## src/rtl/coin_change_dispenser.sv

```systemverilog
// Pays out change owed (units of 100) as 500/100 coins, one ack handshake per coin.
// Define COIN_COUNT_EN to add per-payout coin counters on ports cnt500/cnt100.
module coin_change_dispenser (
  input  logic       clk,
  input  logic       rst,
  input  logic       start,
  input  logic [5:0] amount,
  input  logic       ack,
  output logic       give500,
  output logic       give100,
  output logic       busy,
  output logic       done,
  output logic       err
`ifdef COIN_COUNT_EN
  ,
  output logic [3:0] cnt500,
  output logic [3:0] cnt100
`endif
);

  typedef enum logic [2:0] {
    IDLE   = 3'd0,
    EVAL   = 3'd1,
    PAY500 = 3'd2,
    PAY100 = 3'd3,
    GAP    = 3'd4,
    DONE   = 3'd5,
    ERR    = 3'd6
  } state_t;

  state_t     state_reg, state_next;
  logic [5:0] rem_reg, rem_next;
  logic [7:0] tmo_reg, tmo_next;

  always_ff @(posedge clk or posedge rst) begin
    if (rst) begin
      state_reg <= IDLE;
      rem_reg   <= 6'd0;
      tmo_reg   <= 8'd0;
    end else begin
      state_reg <= state_next;
      rem_reg   <= rem_next;
      tmo_reg   <= tmo_next;
    end
  end

  // The timeout counter only lives in the PAY states; it reads zero on every entry.
  always_comb begin
    state_next = state_reg;
    rem_next   = rem_reg;
    tmo_next   = 8'd0;
    case (state_reg)
      IDLE: begin
        if (start) begin
          rem_next   = amount;
          state_next = EVAL;
        end
      end
      EVAL: begin
        if (rem_reg >= 6'd5)
          state_next = PAY500;
        else if (rem_reg != 6'd0)
          state_next = PAY100;
        else
          state_next = DONE;
      end
      PAY500, PAY100: begin
        if (ack) begin
          rem_next   = (state_reg == PAY500) ? (rem_reg - 6'd5) : (rem_reg - 6'd1);
          state_next = GAP;
        end else begin
          tmo_next = tmo_reg + 8'd1;
          if (tmo_reg == 8'd254)
            state_next = ERR;
        end
      end
      GAP: begin
        if (!ack)
          state_next = EVAL;
      end
      DONE:    state_next = IDLE;
      ERR:     state_next = IDLE;
      default: state_next = IDLE;
    endcase
  end

  assign give500 = (state_reg == PAY500);
  assign give100 = (state_reg == PAY100);
  assign done    = (state_reg == DONE);
  assign err     = (state_reg == ERR);
  assign busy    = (state_reg != IDLE);

`ifdef COIN_COUNT_EN
  logic [3:0] cnt500_reg, cnt100_reg;

  // Counts survive DONE/ERR so the last payout can be read back until the next start.
  always_ff @(posedge clk or posedge rst) begin
    if (rst) begin
      cnt500_reg <= 4'd0;
      cnt100_reg <= 4'd0;
    end else if (state_reg == IDLE && start) begin
      cnt500_reg <= 4'd0;
      cnt100_reg <= 4'd0;
    end else if (ack) begin
      if (state_reg == PAY500)
        cnt500_reg <= cnt500_reg + 4'd1;
      if (state_reg == PAY100)
        cnt100_reg <= cnt100_reg + 4'd1;
    end
  end

  assign cnt500 = cnt500_reg;
  assign cnt100 = cnt100_reg;
`endif

endmodule

```

## config.mk

```make
export PLATFORM = ihp-sg13g2
export DESIGN_NAME = coin_change_dispenser
export DESIGN_NICKNAME = d
export VERILOG_FILES = /design/src/rtl/coin_change_dispenser.sv
export SDC_FILE = /design/constraint.sdc
export NUM_CORES = 1
export LEC_CHECK = 0
export ABC_AREA = 1
export BUFFER_PORTS_ARGS = -buffer_cell sg13g2_buf_2
export CAP_MARGIN = 0
export CORE_AREA = 24 24 87 90
export DETAILED_ROUTE_END_ITERATION = 10
export DIE_AREA = 0 0 111 114
export PLACE_DENSITY = 0.67
export REMOVE_ABC_BUFFERS = 1
export SYNTH_ARGS = -nofsm -noshare
export SYNTH_HDL_FRONTEND = slang
export SYNTH_SLANG_ARGS = --single-unit
```

## constraint.sdc

```tcl
create_clock -name clk -period 2.85 [get_ports clk]
set_clock_uncertainty 0.15 [all_clocks]
set_input_delay 0.57 -clock clk [delete_from_list [all_inputs] [get_ports clk]]
set_output_delay 0.57 -clock clk [all_outputs]
set_load 0.005 [all_outputs]
```

==> metrics, run 1 <==
overall global routing resource usage 0.0351; Port Buffers 14; total number of clock tree sinks 17; Pre-antenna DRT Iters 4; Post-synth top cells nand2_1 (25), nor2_1 (23), dfrbpq_1 (17), inv_1 (17), nor3_1 (11); number of global-route vias before repair 837; number of fillers in the final layout 223; routed wire length roughly 2900 µm; sum of negative setup slack 0 ns; width of the die around 110 µm; largest buffer count on any clock path 2; detailed router's first-iteration violation count 33; clock latency reported for the late side of the worst-skew pair between 0.15 and 0.2 ns; largest cells by area after synthesis dfrbpq_1 (47%), nand2_1 (10%), nor2_1 (9.3%), nor3_1 (5.6%), inv_1 (5.2%); Setup WS pre-CTS about 1.2 ns; number of unique standard cell types used by synthesis 25; master cell of the clock root buffer buf_2; CP arrival 0.92 ns; worst hold slack after final layout 0.150 ns; TritonCTS clock tree built; FF+latch area 833 µm²; Yosys warning total 1; layout net count 166; Syn Inst Count ~130; leakage power 121 nW; DIE AREA 12700 µm²; Mapped Area 1790 µm²; switching share of power 0.324; maximum fanout count along the critical path 7; share of synthesized area occupied by flip-flops and latches 0.466; footprint of the multi-input gates 811 µm²; kind of end point of the critical path output port; Clk network pwr share 0.112; post-synthesis cell type with the largest combined area dfrbpq_1; Post-route DRC 0; Worst setup SP type flop; path category of the worst min-delay check flop to flop; total power divided by cell area 422 nW/µm²; number of synthesized register bits 17; most repeated cell in the gate-level netlist after synthesis nand2_1; count of inserted tapcells 0; per-instance average area after synthesis around 13 µm²; fraction of final layout cells with drive strength greater than 1 0.185; Die Ht 114 µm; number of vias in the routed layout 845; pin count of the biggest net entering global routing 9; post-cts sizing count 0; weighted congestion reported at the end of routability-driven placement about 0.52; floorplan row count 16; Final Setup Violations 0; sequential group share of total power 0.547; CTS H-Tree Depth 2; Logic pwr share 0.341; slew margin rel. 0.895; Worst IR Drop VDD a little under 0.007 V; vias per std cell 5.38; pins over their slew limit 0; Post-CTS Setup Inserts 0; number of flip-flops under the largest register name 8; starting utilization of the core area 0.470; switching pwr 0.270 mW; final critical delay including setup and external delays 1.64 ns; clock-pin slew reported for the worst setup and hold paths after clock tree synthesis 0.06 ns; number of buffers inserted for hold repair after clock tree synthesis 0; half-perimeter wire length after detailed placement 2300 µm; result of the run completed; remaining number of nets flagged by the antenna check after routing 0; Max Fclk 610 MHz; antenna diode count 0; average wire per cell in the routed design between 15 and 20 µm; global-route congestion overflow total 0; pins over their fanout limit 0; post-route clock period utilization 0.575; top-level I/O count 15; Layout area overhead 10.8%; placeable core region 3800 µm²; unrepaired setup endpoints after global routing false; final number of hold-violating endpoints 0; Synth Flop Type dfrbpq_1; class of the most critical setup path flop to output port; Tightest Pin Transition 0.264 ns; Max Cap Viol 0; critical path required time between 2 and 2.5 ns; fraction of synthesized cell area taken by the top area cell type 0.466; Final WS setup around 1.2 ns; number of antenna violations at the first check in global routing 0; wire length of the first global-routing pass 4830 µm; number of CTS-inserted buffers 5; internal portion of total power roughly 0.56 mW
-- metal layers --
metal / global-route usage / part of all wire / wire length, µm / vias up
Metal1: - / - / - / 480
Metal2: 0.0841 / 0.54 / 1560 / 353
Metal3: 0.0594 / 0.45 / 1300 / 12
Metal4: 0 / 0.013 / 37 / 0
Metal5: 0 / 0 / 0 / -
-- per-stage QoR --
stage	power (mW)	std cells	area (µm²)	utilization
4_1_cts	0.838	157	1980	0.521
6_report	0.835	157	1980	0.521
3_5_place_dp	0.746	149	1920	0.504
3_3_place_gp	0.740	149	1920	0.504
2_1_floorplan	0.663	130	1750	-
5_1_grt	0.900	157	1980	0.521
-- cells by family (layout without fill, tap and decap cells) --
kind of cell           Yosys count  count (layout)  share of synthesized area
AO/OA/AOI/OAI                   17              17                     0.0913
XOR/XNOR                         1               1                    0.00812
buffers and inverters           22              46                     0.0802
flip-flops                      17              17                      0.466
AND/OR/NAND/NOR                 76              76                      0.354
-- power by group through the flow --
stage | Sequential [mW] | Clock, mW | Combinational, mW
2_1_floorplan | 0.452 | 0 | 0.211
3_3_place_gp | 0.461 | 0 | 0.279
3_5_place_dp | 0.462 | 0 | 0.284
4_1_cts | 0.456 | 0.0966 | 0.285
5_1_grt | 0.461 | 0.109 | 0.331
6_report | 0.457 | 0.0938 | 0.285
-- critical path, cell delays in order (launching register included) --
cell and delay, ns:
dfrbpq_1 0.24, inv_4 0.05, nor2_2 0.10, inv_1 0.14, nor2_1 0.10, buf_2 0.10
-- cells in the final DEF (no fill, tap or decap) --
cell type and n:
and2_1 1, nand3_1 4, nand2_1 25, nand3b_1 1, inv_1 20, nor3_1 11, nor2_1 23, a21oi_1 7
dfrbpq_1 17, nor2b_1 1, inv_4 1, inv_2 1, nand4_1 2, a21oi_2 1, buf_1 5, nand2b_2 1
nor2b_2 1, buf_2 19, nand2_2 2, nor3_2 1, xnor2_1 1, o21ai_1 7, a22oi_1 2, nor2_2 2
nand2b_1 1
-- path summary, 6_finish.rpt --
kind / startpoint / end / slack, ns / cells after the start
min: tmo_reg[0] / tmo_reg[0] / 0.15 / 1
max: state_reg[1] / give100 / 1.21 / 5
max reg2reg: state_reg[0] / rem_reg[3] / 1.56 / 7
max in group asynchronous: rst / tmo_reg[0] / 1.79 / 3
min in group asynchronous: rst / rem_reg[0] / 0.46 / 2
min reg2reg: tmo_reg[0] / tmo_reg[0] / 0.15 / 1
-- area by class of cell --
type	instances	area share
flip-flops and latches	17	0.421
repair buffers	19	0.0825
clock buffers	5	0.0229
multi-input cells	94	0.410
clock inverters	3	0.00825
inverters	19	0.0559
No activity file was read; power rests on OpenSTA's default activity.
==> inputs of run 2 (changes only) <==
--- a/config.mk
+++ b/config.mk
@@ -11,7 +11,7 @@
 export CORE_AREA = 24 24 87 90
 export DETAILED_ROUTE_END_ITERATION = 10
 export DIE_AREA = 0 0 111 114
-export PLACE_DENSITY = 0.67
+export PLACE_DENSITY = 0.7
 export REMOVE_ABC_BUFFERS = 1
 export SYNTH_ARGS = -nofsm -noshare
 export SYNTH_HDL_FRONTEND = slang
==> constraint.sdc (replaced) <==
create_clock -name clk -period 1.35 [get_ports clk]
set_clock_uncertainty 0.15 [all_clocks]
set_input_delay 0.27 -clock clk [delete_from_list [all_inputs] [get_ports clk]]
set_output_delay 0.27 -clock clk [all_outputs]
set_load 0.005 [all_outputs]
==> run 2 against run 1 <==
Hold slack got worse by 0.034 ns. First-iteration DRC count rose to 2.8 times the previous value. Sequential power rose by 110%. Final area grew 0.92%. Die area is the same. Non-clock buffer count increased by 2. Critical path type unchanged. Largest power group unchanged. Highest routed layer unchanged.
==> metrics, run 2 (synthesized netlist as in run 1, its figures left out) <==
hold path endpoint state_reg[2]; critical path required time 0.93 ns (-1.20 ns); number of buffers inserted for hold repair after clock tree synthesis 0 (unchanged); post-cts sizing count 0 (unchanged); commonest cells after routing, fill and taps aside nand2_1 (25), nor2_1 (23), inv_1 (20), buf_2 (20), dfrbpq_1 (16); clock-pin slew reported for the worst setup and hold paths after clock tree synthesis 0.06 ns (about the same); path category of the worst min-delay check input pin to flop; count of inserted tapcells 0 (unchanged); global-route congestion overflow total 0 (unchanged); total number of clock tree sinks 17 (unchanged); remaining number of nets flagged by the antenna check after routing 0 (unchanged); antenna diode count 0 (unchanged); number of antenna violations at the first check in global routing 0 (unchanged); half-perimeter wire length after detailed placement 2460 µm (+7.0%); sequential group share of total power 0.539 (-0.008); switching share of power 0.328 (+0.00477); routed length on Metal3 1180 µm (-9.4%); CTS H-Tree Depth 2 (unchanged); weighted congestion reported at the end of routability-driven placement 0.458 (-12%); detailed router's first-iteration violation count 91 (+180%); pin count of the biggest net entering global routing 9 (unchanged); clock latency reported for the late side of the worst-skew pair 0.20 ns (about the same); floorplan row count 16 (unchanged); number of global-route vias before repair 862 (+3.0%); kind of end point of the critical path output port; class of the most critical setup path flop to output port; slew margin rel. 0.890 (-0.00481); worst hold path stage count 3 (+2); result of the run completed; wire length of the first global-routing pass 5020 µm (+3.9%); Tightest Pin Transition 0.276 ns (+0.0121 ns); vias per std cell 5.84 (+8.4%); maximum fanout count along the critical path 4 (-3); number of fillers in the final layout 232 (+4.0%); Clk network pwr share 0.114 (+0.002); pins over their slew limit 0 (unchanged); end of the worst register-to-register path rem_reg[1]; Die Ht 114 µm (unchanged); Final Setup Violations 0 (unchanged); DIE AREA 12700 µm² (unchanged); Layout Utilization 0.525 (+0.00477); pins over their fanout limit 0 (unchanged); top-level I/O count 15 (unchanged); placeable core region 3800 µm² (unchanged); CP arrival 0.85 ns (-0.07 ns); Layout area overhead 11.8%; worst hold slack after final layout 0.116 ns (-0.0338 ns); Worst setup SP type flop; internal portion of total power 1.21 mW (+110%); TritonCTS clock tree built; number of cells traversed by the worst register-to-register path 6 (-1); switching pwr 0.589 mW (+120%); layout net count 168 (+1.2%); total power divided by cell area 898 nW/µm² (+110%); final critical delay including setup and external delays 1.27 ns; Max Cap Viol 0 (unchanged); Post-route DRC 0 (unchanged); routed length on Metal4 122 µm (+230%); width of the die 111 µm (unchanged); master cell of the clock root buffer buf_2; final number of hold-violating endpoints 0 (unchanged); overall global routing resource usage 0.0372 (+0.00214); average wire per cell in the routed design 19.6 µm (+6.2%); reg2reg start state_reg[0]; largest buffer count on any clock path 2 (unchanged); leakage power 118 nW (-3.0%); number of vias in the routed layout 928 (+9.8%); Worst IR Drop VDD 0.0100 V (+44%); unrepaired setup endpoints after global routing false; Worst Min Path Start ack; leading cell type in the layout, fill and taps excluded nand2_1; routed wire length 3120 µm (+7.5%); Metal2 Wirelength 1820 µm (+16%); Port Buffers 14 (unchanged); routing usage on Metal4 0.00231 (+0.00231); fraction of final layout cells with drive strength greater than 1 0.195 (+0.0103); Logic pwr share 0.347 (+0.006); Pre-antenna DRT Iters 4 (unchanged); global routing's busiest layer Metal2; Max Fclk 789 MHz; Metal3 track demand over resource in global routing 0.0500 (-0.00938); starting utilization of the core area 0.470 (unchanged); number of CTS-inserted buffers 5 (unchanged); number of flip-flops under the largest register name 8 (unchanged); post-route clock period utilization 0.938; Metal2 track demand over resource 0.105 (+0.0204); sum of negative setup slack 0 ns (unchanged); worst reg-to-reg setup slack 0.10 ns (-1.46 ns); Post-CTS Setup Inserts 0 (unchanged)
-- run 2: cell types whose count changed in the layout (fill, tap and decap cells not counted) --
cell / before / now
dfrbpq_1: 17 / 16
dfrbpq_2: 0 / 1
buf_1: 5 / 6
buf_2: 19 / 20
-- run 2: critical path, stage by stage (launching register included) --
cell      delay, ns
dfrbpq_2       0.22
inv_4          0.04
nor2_2         0.10
inv_1          0.07
nor2_1         0.11
buf_2          0.11
-- run 2: power groups by stage --
stage	Clock, mW	Combinational [mW]	Sequential, mW
2_1_floorplan	0	0.445	0.955
3_3_place_gp	0	0.607	0.975
3_5_place_dp	0	0.623	0.974
4_1_cts	0.208	0.624	0.964
5_1_grt	0.234	0.712	0.978
6_report	0.204	0.624	0.967
-- run 2: routing by layer --
| metal | part of all wire | vias up |
|---|---|---|
| Metal4 | 0.039 | 0 |
| Metal1 | - | 486 |
| Metal3 | 0.38 | 24 |
| Metal2 | 0.58 | 418 |
| Metal5 | 0 | - |
-- run 2: area by class of cell --
cell class                      instances  area [µm²]  share of cell area
Multi-Input combinational cell         94         811               0.406
Clock buffer                            5        45.4              0.0227
Timing Repair Buffer                   21         180              0.0899
Inverter                               19         111              0.0554
Clock inverter                          3        16.3             0.00817
Sequential cell                        17         835               0.418
-- run 2: worst max-delay path by stage --
stage,from,end,slack (ns)
after global placement,ack,rem_reg[1],0.15
after global routing,state_reg[1],give100,0.007
final,state_reg[1],give100,0.08
after CTS,state_reg[1],give100,0.04
after floorplan,ack,rem_reg[1],0.06
after detailed placement,ack,rem_reg[1],0.04
-- run 2: through the flow --
| step | worst slack [ns] | power, mW | cells | cell area, µm² |
|---|---|---|---|---|
| final | 0.0833 | 1.79 | 159 | 2000 |
| after global routing | 0.00655 | 1.92 | 159 | 2000 |
| after CTS | 0.0432 | 1.80 | 159 | 2000 |
| after detailed placement | 0.0420 | 1.60 | 151 | 1930 |
| after global placement | 0.148 | 1.58 | 151 | 1930 |
| after floorplan | 0.0637 | 1.40 | 130 | 1750 |
==> inputs of run 3 (changes only) <==
--- a/config.mk
+++ b/config.mk
@@ -8,9 +8,9 @@
 export ABC_AREA = 1
 export BUFFER_PORTS_ARGS = -buffer_cell sg13g2_buf_2
 export CAP_MARGIN = 0
-export CORE_AREA = 24 24 87 90
+export CORE_AREA = 30 30 93 96
 export DETAILED_ROUTE_END_ITERATION = 10
-export DIE_AREA = 0 0 111 114
+export DIE_AREA = 0 0 123 126
 export PLACE_DENSITY = 0.7
 export REMOVE_ABC_BUFFERS = 1
 export SYNTH_ARGS = -nofsm -noshare
==> run 3 against run 2 <==
Final area did not move. Non-clock buffer count fell by 1. First-iteration DRC count fell by 29%. Cell count fell by 0.63%. Routed wire length rose by 7.8%. Global-route usage fell by 0.52 points. Via count fell by 4.5%.
==> metrics, run 3 (synthesized netlist as in run 1, its figures left out) <==
placeable core region 4010 µm² (+5.4%); master cell of the clock root buffer buf_2; leading cell type in the layout, fill and taps excluded nand2_1; fraction of final layout cells with drive strength greater than 1 0.215 (+0.0202); routed wire length 3360 µm (+7.8%); width of the die 123 µm (+11%); commonest cells after routing, fill and taps aside nand2_1 (25), nor2_1 (22), buf_2 (21); Worst setup SP type flop; final critical delay including setup and external delays 1.25 ns (-0.0129 ns); number of CTS-inserted buffers 5 (unchanged); Final WS setup 0.0962 ns (+0.0129 ns); Tightest Pin Transition 0.231 ns (-0.0455 ns); weighted congestion reported at the end of routability-driven placement 0.486 (+6.0%); unrepaired setup endpoints after global routing true; wire length of the first global-routing pass 5540 µm (+10%); Die Ht 126 µm (+11%); clock-pin slew reported for the worst setup and hold paths after clock tree synthesis 0.06 ns (about the same); total number of clock tree sinks 17 (unchanged); Post-route DRC 0 (unchanged); number of standard cells in the final layout excluding fillers 158 (-0.63%); Max Cap Viol 0 (unchanged); floorplan row count 17 (+1); Worst IR Drop VDD 0.0122 V (+21%); most frequent cell on the critical path nor2_2; number of global-route vias before repair 930 (+7.9%); path category of the worst min-delay check input pin to flop; post-route clock period utilization 0.929 (-0.00955); detailed router's first-iteration violation count 65 (-29%); pin count of the biggest net entering global routing 9 (unchanged); clock latency reported for the late side of the worst-skew pair 0.20 ns (about the same); number of buffers inserted for hold repair after clock tree synthesis 0 (unchanged); Layout Utilization 0.498 (-0.0271); kind of end point of the critical path output port; TritonCTS clock tree built; half-perimeter wire length after detailed placement 2660 µm (+8.2%); remaining number of nets flagged by the antenna check after routing 0 (unchanged); layout net count 167 (-0.60%); final number of hold-violating endpoints 0 (unchanged); global-route congestion overflow total 0 (unchanged); list of cells traversed by the critical path inv_4 -> nor2_2 -> inv_2 -> nor2_2 -> buf_2; cell at the slowest stage of the critical path dfrbpq_2; average wire per cell in the routed design 21.3 µm (+8.5%); number of vias in the routed layout 886 (-4.5%); maximum fanout count along the critical path 6 (+2); number of antenna violations at the first check in global routing 0 (unchanged); pins over their fanout limit 0 (unchanged); starting utilization of the core area 0.446 (-0.0242); pins over their slew limit 0 (unchanged); total power divided by cell area 900 nW/µm² (+0.22%); delay of the slowest cell on the worst path 0.22 ns (about the same); Placed Cells incl. Taps 150 (-0.66%); CTS H-Tree Depth 2 (unchanged); top-level I/O count 15 (unchanged); result of the run completed; slew margin rel. 0.908 (+0.0182); critical path required time 0.93 ns (about the same); number of flip-flops under the largest register name 8 (unchanged); Port Buffers 14 (unchanged); Setup WS pre-CTS 0.110 ns (+0.0681 ns); count of inserted tapcells 0 (unchanged); leakage power 131 nW (+11%); Layout area overhead 11.8% (unchanged); vias per std cell 5.61 (-3.9%); overall global routing resource usage 0.0320 (-0.00520); sum of negative setup slack 0 ns (unchanged); number of fillers in the final layout 252 (+8.6%); Max Fclk 798 MHz (+1.0%); CP arrival 0.83 ns (-0.02 ns); footprint of the multi-input gates 815 µm² (+0.45%); antenna diode count 0 (unchanged); Final Setup Violations 0 (unchanged); Pre-antenna DRT Iters 4 (unchanged); largest buffer count on any clock path 2 (unchanged); class of the most critical setup path flop to output port; FF+latch area 835 µm² (unchanged); DIE AREA 15500 µm² (+22%)
-- run 3: per-stage QoR --
step | area [µm²] | hold slack (ns) | total power, mW
5_1_grt | 2000 | 0.0990 | 1.94
2_1_floorplan | 1750 | 0.110 | 1.40
6_report | 2000 | 0.116 | 1.80
3_5_place_dp | 1930 | 0.141 | 1.60
4_1_cts | 1990 | 0.103 | 1.81
3_3_place_gp | 1930 | 0.137 | 1.58
-- run 3: repair_timing --
item | 4_1_cts | 5_1_grt
endpoints found under the setup margin | 1 | 1
endpoints found under the hold margin | 0 | 0
gates resized for setup | 1 | 2
setup buffers | 0 | 0
cloned | 0 | 0
-- run 3: final timing paths --
path | startpoint | endpoint | slack [ns] | depth (start not counted)
min reg2reg | tmo_reg[0] | tmo_reg[0] | 0.15 | 1
max in group asynchronous | rst | rem_reg[5] | 0.58 | 3
min | ack | state_reg[2] | 0.12 | 3
min in group asynchronous | rst | state_reg[1] | 0.29 | 2
max reg2reg | state_reg[0] | rem_reg[1] | 0.17 | 6
max | state_reg[1] | give100 | 0.1 | 5
-- run 3: power by group --
part / switching (mW) / total [mW] / internal (mW)
Clock: 0.124 / 0.205 / 0.0803
Sequential: 0.0811 / 0.966 / 0.885
Combinational: 0.390 / 0.628 / 0.238
Total: 0.595 / 1.80 / 1.20
-- run 3: per-layer routing --
layer / up-vias / global-route usage / wire (µm)
Metal1: 483 / - / -
Metal2: 393 / 0.0866 / 1980
Metal3: 10 / 0.0466 / 1340
Metal4: 0 / 0 / 45
Metal5: - / 0 / 0
-- run 3: critical path, delay by kind of cell, from the launching register on --
| kind | cells | cell delay [ns] |
|---|---|---|
| buffers and inverters | 3 | 0.23 |
| AND/OR/NAND/NOR | 2 | 0.19 |
| flip-flops | 1 | 0.22 |
-- run 3: cell type report --
class                      count  share of cell area
clock inverter                 3             0.00817
timing repair buffer          20              0.0872
clock buffer                   5              0.0227
inverter                      19              0.0563
multi-input combinational     94               0.408
sequential                    17               0.418
